File: src/rtl/pkt_buffer_writer_v0_1.sv
// Write-side admission stage of the root PIFO packet buffer.
// Takes packets from a slave AXI-Stream, writes one buffer word per beat at the
// address manager's free-list head, drops whole packets that start while the
// address manager is almost full, and emits one {sop address, word count}
// descriptor per stored packet.
//
// Handshakes: every channel is strict valid/ready. A beat or descriptor
// transfers on the rising edge where valid and ready are both 1; a source
// holds valid and its payload stable until that edge, and ready never
// depends combinationally on valid.
module pkt_buffer_writer_v0_1 #(
    parameter int DATA_WIDTH = 256,
    parameter int ADDR_WIDTH = 12,
    parameter int LEN_WIDTH  = 6,
    parameter int CNT_WIDTH  = 32
) (
    input  logic                  clk,
    input  logic                  rstn,
    // Packet input
    input  logic [DATA_WIDTH-1:0] s_axis_tdata,
    input  logic                  s_axis_tvalid,
    input  logic                  s_axis_tlast,
    output logic                  s_axis_tready,
    // Address manager
    input  logic [ADDR_WIDTH-1:0] am_fl_head,
    input  logic                  am_almost_full,
    output logic                  am_wr_en,
    output logic                  am_first_word_en,
    // Data RAM write port
    output logic                  m_buf_wr_en,
    output logic [ADDR_WIDTH-1:0] m_buf_wr_addr,
    output logic [DATA_WIDTH-1:0] m_buf_wr_data,
    // Descriptor output
    output logic                  m_desc_valid,
    input  logic                  m_desc_ready,
    output logic [ADDR_WIDTH-1:0] m_desc_sop_addr,
    output logic [LEN_WIDTH-1:0]  m_desc_len,
    // Statistics
    output logic [CNT_WIDTH-1:0]  m_pkt_cnt,
    output logic [CNT_WIDTH-1:0]  m_drop_cnt,
    // Debug view of the admission state machine
    output logic [1:0]            dbg_state
);

    typedef enum logic [1:0] {
        ST_IDLE  = 2'd0,
        ST_WRITE = 2'd1,
        ST_DROP  = 2'd2
    } state_e;

    localparam logic [LEN_WIDTH-1:0] LEN_ONE = {{(LEN_WIDTH-1){1'b0}}, 1'b1};
    localparam logic [CNT_WIDTH-1:0] CNT_ONE = {{(CNT_WIDTH-1){1'b0}}, 1'b1};

    state_e                state_q, state_d;
    logic [ADDR_WIDTH-1:0] sop_q, sop_d;
    logic [LEN_WIDTH-1:0]  len_q, len_d;
    logic                  desc_valid_q, desc_valid_d;
    logic [ADDR_WIDTH-1:0] desc_sop_q, desc_sop_d;
    logic [LEN_WIDTH-1:0]  desc_len_q, desc_len_d;
    logic [CNT_WIDTH-1:0]  pkt_cnt_q, pkt_cnt_d;
    logic [CNT_WIDTH-1:0]  drop_cnt_q, drop_cnt_d;

    logic                  tready;
    logic                  accept;
    logic                  store;
    logic [LEN_WIDTH-1:0]  len_inc;

    // Handshake qualifiers and the saturating length increment
    always_comb begin
        tready  = (state_q == ST_IDLE) ? ~desc_valid_q : 1'b1;
        accept  = s_axis_tvalid & tready;
        len_inc = (&len_q) ? len_q : len_q + LEN_ONE;
    end

    // Next-state, store strobe, descriptor and counter updates
    always_comb begin
        state_d      = state_q;
        sop_d        = sop_q;
        len_d        = len_q;
        desc_valid_d = desc_valid_q;
        desc_sop_d   = desc_sop_q;
        desc_len_d   = desc_len_q;
        pkt_cnt_d    = pkt_cnt_q;
        drop_cnt_d   = drop_cnt_q;
        store        = 1'b0;

        // Consumer took the pending descriptor; a load below can never
        // coincide with this because no packet starts while one is pending.
        if (desc_valid_q && m_desc_ready) begin
            desc_valid_d = 1'b0;
        end

        case (state_q)
            ST_IDLE: begin
                if (accept) begin
                    if (am_almost_full) begin
                        // Whole packet is discarded; nothing is written.
                        if (s_axis_tlast) begin
                            drop_cnt_d = drop_cnt_q + CNT_ONE;
                        end else begin
                            state_d = ST_DROP;
                        end
                    end else begin
                        store = 1'b1;
                        sop_d = am_fl_head;
                        len_d = LEN_ONE;
                        if (s_axis_tlast) begin
                            // Single-beat packet: sop_q is not yet loaded,
                            // so the descriptor takes the head directly.
                            desc_valid_d = 1'b1;
                            desc_sop_d   = am_fl_head;
                            desc_len_d   = LEN_ONE;
                            pkt_cnt_d    = pkt_cnt_q + CNT_ONE;
                        end else begin
                            state_d = ST_WRITE;
                        end
                    end
                end
            end
            ST_WRITE: begin
                // Almost-full is deliberately ignored once a packet is admitted.
                if (accept) begin
                    store = 1'b1;
                    len_d = len_inc;
                    if (s_axis_tlast) begin
                        desc_valid_d = 1'b1;
                        desc_sop_d   = sop_q;
                        desc_len_d   = len_inc;
                        pkt_cnt_d    = pkt_cnt_q + CNT_ONE;
                        state_d      = ST_IDLE;
                    end
                end
            end
            ST_DROP: begin
                if (accept && s_axis_tlast) begin
                    drop_cnt_d = drop_cnt_q + CNT_ONE;
                    state_d    = ST_IDLE;
                end
            end
            default: begin
                state_d = ST_IDLE;
            end
        endcase
    end

    // State and datapath registers
    always_ff @(posedge clk or negedge rstn) begin
        if (!rstn) begin
            state_q      <= ST_IDLE;
            sop_q        <= '0;
            len_q        <= '0;
            desc_valid_q <= 1'b0;
            desc_sop_q   <= '0;
            desc_len_q   <= '0;
            pkt_cnt_q    <= '0;
            drop_cnt_q   <= '0;
        end else begin
            state_q      <= state_d;
            sop_q        <= sop_d;
            len_q        <= len_d;
            desc_valid_q <= desc_valid_d;
            desc_sop_q   <= desc_sop_d;
            desc_len_q   <= desc_len_d;
            pkt_cnt_q    <= pkt_cnt_d;
            drop_cnt_q   <= drop_cnt_d;
        end
    end

    // Write port is combinational from the accepted beat; zero when idle.
    assign s_axis_tready    = tready;
    assign m_buf_wr_en      = store;
    assign am_wr_en         = store;
    assign am_first_word_en = 1'b0;
    assign m_buf_wr_addr    = store ? am_fl_head : '0;
    assign m_buf_wr_data    = store ? s_axis_tdata : '0;

    assign m_desc_valid     = desc_valid_q;
    assign m_desc_sop_addr  = desc_sop_q;
    assign m_desc_len       = desc_len_q;
    assign m_pkt_cnt        = pkt_cnt_q;
    assign m_drop_cnt       = drop_cnt_q;
    assign dbg_state        = state_q;

endmodule

File: config.mk
export PLATFORM = ihp-sg13g2
export DESIGN_NAME = pkt_buffer_writer_v0_1
export DESIGN_NICKNAME = d
export VERILOG_FILES = /design/src/rtl/pkt_buffer_writer_v0_1.sv
export SDC_FILE = /design/constraint.sdc
export NUM_CORES = 1
export LEC_CHECK = 0
export ABC_AREA = 1
export BUFFER_PORTS_ARGS = -buffer_cell sg13g2_buf_2
export CAP_MARGIN = 20
export CORE_AREA = 20 20 196 199
export DETAILED_ROUTE_END_ITERATION = 10
export DIE_AREA = 0 0 216 219
export GPL_TIMING_DRIVEN = 0
export PLACE_DENSITY_LB_ADDON = 0.08
export SYNTH_ARGS = -nofsm -noshare
export SYNTH_HDL_FRONTEND = slang
export SYNTH_SLANG_ARGS = --single-unit
export TNS_END_PERCENT = 30
File: constraint.sdc
create_clock -name clk -period 1.9 [get_ports clk]
set_input_delay 0 -clock clk [delete_from_list [all_inputs] [get_ports clk]]
set_output_delay 0 -clock clk [all_outputs]
set_load 0.01 [all_outputs]
### Word-level counts from Yosys, hierarchy flattened

Cells that the tools add are included.

| storage, ports and cells | value |
|---|---|
| register bits after elaboration | 103 |
| input bits | 274 |
| logic and storage cells | 83 |

| operators by class | value |
|---|---|
| $add $sub $neg | 3 |
| equal/unequal tests | 10 |
| multiplexer cells | 48 |
| bitwise gates (word level) | 3 |
| reductions and logical operators | 11 |

Operators with widths:

| kind | number |
|---|---|
| $mux 256 | 1 |
| $mux 32 | 8 |
| $pmux 32 s2 | 2 |
| $mux 12 | 6 |
| $add 32x1->32 const B | 2 |
| $mux 6 | 9 |
| $pmux 12 s2 | 1 |
| $pmux 6 s2 | 2 |
| $ne 2x2->1 const B | 8 |
| $mux 2 | 7 |
| $reduce_and 6->1 | 2 |
| $reduce_and 5->1 | 2 |
| $mux 1 | 9 |
| $add 6x1->6 const B | 1 |
| $pmux 2 s3 | 1 |
| $pmux 1 s2 | 2 |
| $reduce_and 4->1 | 1 |
| $reduce_bool 2->1 | 2 |
| $reduce_and 3->1 | 1 |
| $eq 2x1->1 const B | 1 |
| $eq 2x2->1 const B | 1 |
| $logic_and 1x1->1 | 2 |
| $logic_not 2->1 | 1 |
| $not 1->1 | 2 |
| $and 1x1->1 | 1 |

### Logic depth before layout (Yosys ltp)

| depth | value |
|---|---|
| depth after elaboration | 6 |
| mapped depth | 16 |

### Least setup slack after synthesis

Ideal clock, no wire load.

| timing | value |
|---|---|
| kind | register to register |
| start point | reg state_q[1] (netlist: dbg_state[1]) |
| end point | reg drop_cnt_q[30] (netlist: m_drop_cnt[30]) |
| library setup time | 0.119 ns |
| arrival | 1.611 ns |
| setup slack | 0.169 ns |
| cell stages (with the launch flop) | 14 |
| buffers on the path | 1 |
| period minus slack after synthesis | 1.731 ns |
| cells stage by stage | dfrbpq_1 > nor2_2 > nand2_1 > nand2_1 > nor2_2 > nand3_1 > buf_2 > nor3_2 > nand3_1 > nor3_2 > nand3_1 > nor3_1 > nand3_1 > nand2_1 |

| on the way | value |
|---|---|
| cells in the longest elaborated chain, start to end | 6 |

RTL lines:

| element | RTL line | RTL |
|---|---|---|
| from (decl) | 54 | `state_e state_q, state_d;` |
| from (signal assigned) | 158 | `state_q <= state_d;` |
| $logic_not 2->1 (*) | 70 | `tready = (state_q == ST_IDLE) ? ~desc_valid_q : 1'b1;` |
| $mux 1 (*) | 70 |  |
| named net s_axis_tready | 23 | `output logic s_axis_tready,` |
| $and 1x1->1 (*) | 71 | `accept = s_axis_tvalid & tready;` |
| $logic_and 1x1->1 | 135 | `if (accept && s_axis_tlast) begin` |
| $ne 2x2->1 (no line) | -- |  |
| $reduce_and 5->1 (no line) (*) | -- |  |
| to (signal assigned) | 165 | `drop_cnt_q <= drop_cnt_d;` |
| to (decl) | 61 | `logic [CNT_WIDTH-1:0] drop_cnt_q, drop_cnt_d;` |

Mark *: on every way through the listed nets, which the timed path passes. The rest lies on a longest branch.
A chain may end at the register's enable or synchronous reset.

### Worst setup path after layout

| timing | value |
|---|---|
| start point | reg drop_cnt_q[1] (netlist: m_drop_cnt[1]) |
| end point | reg drop_cnt_q[30] (netlist: m_drop_cnt[30]) |

| on the way | value |
|---|---|
| cells in the longest elaborated chain, start to end | 5 |

RTL lines:

| element | RTL line | RTL |
|---|---|---|
| $add 32x1->32 (*) | 99, 136 |  |
| $mux 32 | 98 | `if (s_axis_tlast) begin` |
| $mux 32 | 96 | `if (am_almost_full) begin` |
| $mux 32 | 95 | `if (accept) begin` |
| $pmux 32 s2 (*) | 93 | `case (state_q)` |

Mark *: on every way between the ends. The rest lies on a longest branch, timed or not. The select of a mux whose other input is x is not followed.

==> run metrics <==
status=finished with violations; failing checks=max-fanout violations; core area=30550 sq um; diode count=0; Max transition margin=90.31%; Fmax=548.2 MHz; Overflow after GRT=0; commonest non-fill, non-tap cell in the layout=buf_2; setup TNS after final layout=0 ps; Least-Margin Pin Slew=243.1 ps; design area=18250 sq um; Critical Path Most Common Cell=nand3_1; Simple-Gate Fraction of Synth Area=34.93%; slowest cell on the critical path=dfrbpq_2; share of layout cells above drive strength 1=44.98%; cell family with most CP delay=simple AND/OR/NAND/NOR gates; number of global-route vias before repair=7780; IO Count=631; Syn Nets=1028; CTS Buffer Depth=2; Flop pwr share=39.4%; reg2reg start=m_drop_cnt[1]; Internal=6362 uW; final cell utilization of the core=59.75%; Hold Crit Start=s_axis_tlast; CTS Sinks=103; FF-to-FF End=m_drop_cnt[30]; Setup CP Type=reg2reg; Crit path required time=2080 ps; Post-route DRC=0; worst vdd ir=6.631 mV; hold slack=40.21 ps; pre-CTS WS=-189.9 ps; Routed Antenna Nets=0; Hold Fails Final Rpt=0; minimum clock period=1824 ps; WL final=60570 um; H-tree Lvls=4; path depth of the worst reg2reg path=12; slowest cell delay on critical path=200 ps; 1st-iter DRT viols=482; crit path launch type=flip-flop; GRT Util Overall=16.27%; via count=8079; Die Y=219 um; WP data arrival=2000 ps; Cell Rows=46; fin crit share=96.01%; crit-path cells=nand3_1 -> nor3_2 -> nand3_1 -> buf_2 -> nor3_2 -> nand3_1 -> nor3_2 -> nand3_1 -> buf_2 -> nor3_2 -> nand3_1 -> nand2_1; Port Buffers=629; starting density of the core=35.53%; Yosys reg bits=103; R2R setup slack=80 ps; synth unique cells=26; CTS tree=built; sequential cell area fraction in the yosys report=46.50%; first-pass detailed-route iteration total=4; Die X=216 um; XOR/XNOR share of the synthesized area=6.019%; clock-pin slew on the worst setup and hold paths=30 ps; Worst Path Buf+Inv=2; Compound-Gate Fraction of Synth Area=5.852%; Switching Fraction=32.54%; pin count of the biggest net entering global routing=17; Worst Hold Path EP=m_pkt_cnt[7]; final setup fails=0; wire length per cell=40.25 um; vias per cell=5.368; Avg Inst Size Synth=14.39 sq um; synth warn=1; combinational share of power=40.3%; Post-DP Area=16960 sq um; Lkg Pwr=0.8990 uW; WHS Path Cells=5; mux cell area share after synthesis=1.338%; largest family of logic cells by synthesized area=simple AND/OR/NAND/NOR gates; DP HPWL=54400 um; Clock Latency Late Sink=300 ps; Post-Syn Area=10850 sq um; Setup Skew=8.903 ps; max-fanout violation count=1; Layout Nets=1772; initial antenna violation count=0; first-pass GRT wire length=78310 um; kind of end point of the critical path=flip-flop; clock root cell=buf_8; clock share of power=20.3%; RD Place Congestion=0.7897; switching pwr=3069 uW; Tapcells=0; P per Cell Area=516.7 nW/um^2; max cap viols=0; Worst Hold Class=in2reg; Slew Limit Fails=0; Syn Inst Count=754; die area=47300 sq um; commonest cells after routing, fill and taps aside=buf_2 (634), nor2b_1 (267), buf_1 (118); PnR worst setup slack=75.80 ps; setup repair after global routing missed its margin=true; Synth Flop Type=dfrbpq_1; crit-path max FO=4; instance count on the critical path=12; Num CTS Buffers=17; area delta synth->final=68.20%
-- synthesized netlist by cell type, types with 3 or more instances --
cell,n,share of area [%]
nand4_1,6,0.60
dfrbpq_1,103,46
nand2b_1,3,0.25
nor2_1,69,4.6
mux2_1,8,1.3
nor2b_1,269,22
o21ai_1,20,1.7
nand2_2,3,0.30
xor2_1,19,2.5
nand2_1,52,3.5
inv_1,48,2.4
nor3_1,9,0.75
nand3_1,12,1.0
xnor2_1,26,3.5
buf_1,41,2.7
nor2_2,5,0.50
a21oi_1,50,4.2
-- how the worst max path moves through the flow --
stage | end | slack (ps) | start
CTS | m_pkt_cnt[28] | -4 | dbg_state[0]
global route | m_drop_cnt[29] | -80 | m_drop_cnt[1]
global placement | m_pkt_cnt[29] | -150 | dbg_state[0]
detailed placement | m_pkt_cnt[29] | -190 | dbg_state[0]
floorplan | m_drop_cnt[30] | 170 | dbg_state[1]
finish | m_drop_cnt[30] | 80 | m_drop_cnt[1]
-- power by group through the flow --
stage	sequential [uW]	clock (uW)	combinational, uW
2_1_floorplan	3760	0	1480
3_3_place_gp	3730	0	3530
3_5_place_dp	3740	0	3690
4_1_cts	3710	1940	3730
5_1_grt	3740	2020	4050
6_report	3710	1920	3800
-- metal layers --
metal	track usage, %	vias up	routed length, um
Metal3	27.46	274	28640
Metal2	37.64	3895	29050
Metal1	-	3906	-
Metal4	1.052	4	2719
Metal5	0.1596	-	163
-- per-stage QoR --
stage,std cells,total power (uW)
floorplan,754,5239
global placement,1383,7264
detailed placement,1439,7423
CTS,1485,9386
global route,1505,9820
finish,1505,9431
-- tightest hold or removal path: stages --
cell	delay (ps)
buf_2	60
inv_1	70
nor2_2	60
nand2_2	50
xnor2_1	60
-- layout make-up --
type / count / area, sq um
timing repair buffer: 725 / 6546
fill: 1753 / 12290
inverter: 49 / 272.2
buffer: 42 / 306.6
clock buffer: 17 / 749.3
multi-input combinational: 559 / 5271
sequential: 103 / 5051
clock inverter: 9 / 48.99
tie: 1 / 7.258
-- state kept, by name, summed over array words and instances, names as in the netlist --
name             count
m_desc_valid         1
sop_q               12
m_desc_sop_addr     12
m_pkt_cnt           32
dbg_state            2
m_drop_cnt          32
len_q                6
m_desc_len           6
-- timing repair --
item,CTS,global route
gates resized for setup,5,12
pin swaps,4,15
setup endpoints to repair,21,176
endpoints found under the hold margin,22,0
setup buffers,5,20
hold buffers,15,0
-- cells by family (layout without fill, tap and decap cells) --
family          Yosys count  count (layout)
simple gates            436             436
flops                   103             103
buf+inv                  91             842
compound gates           70              70
xor+xnor                 45              45
mux                       8               8
other cells               1               1
Power figures use the tool's default switching activity.
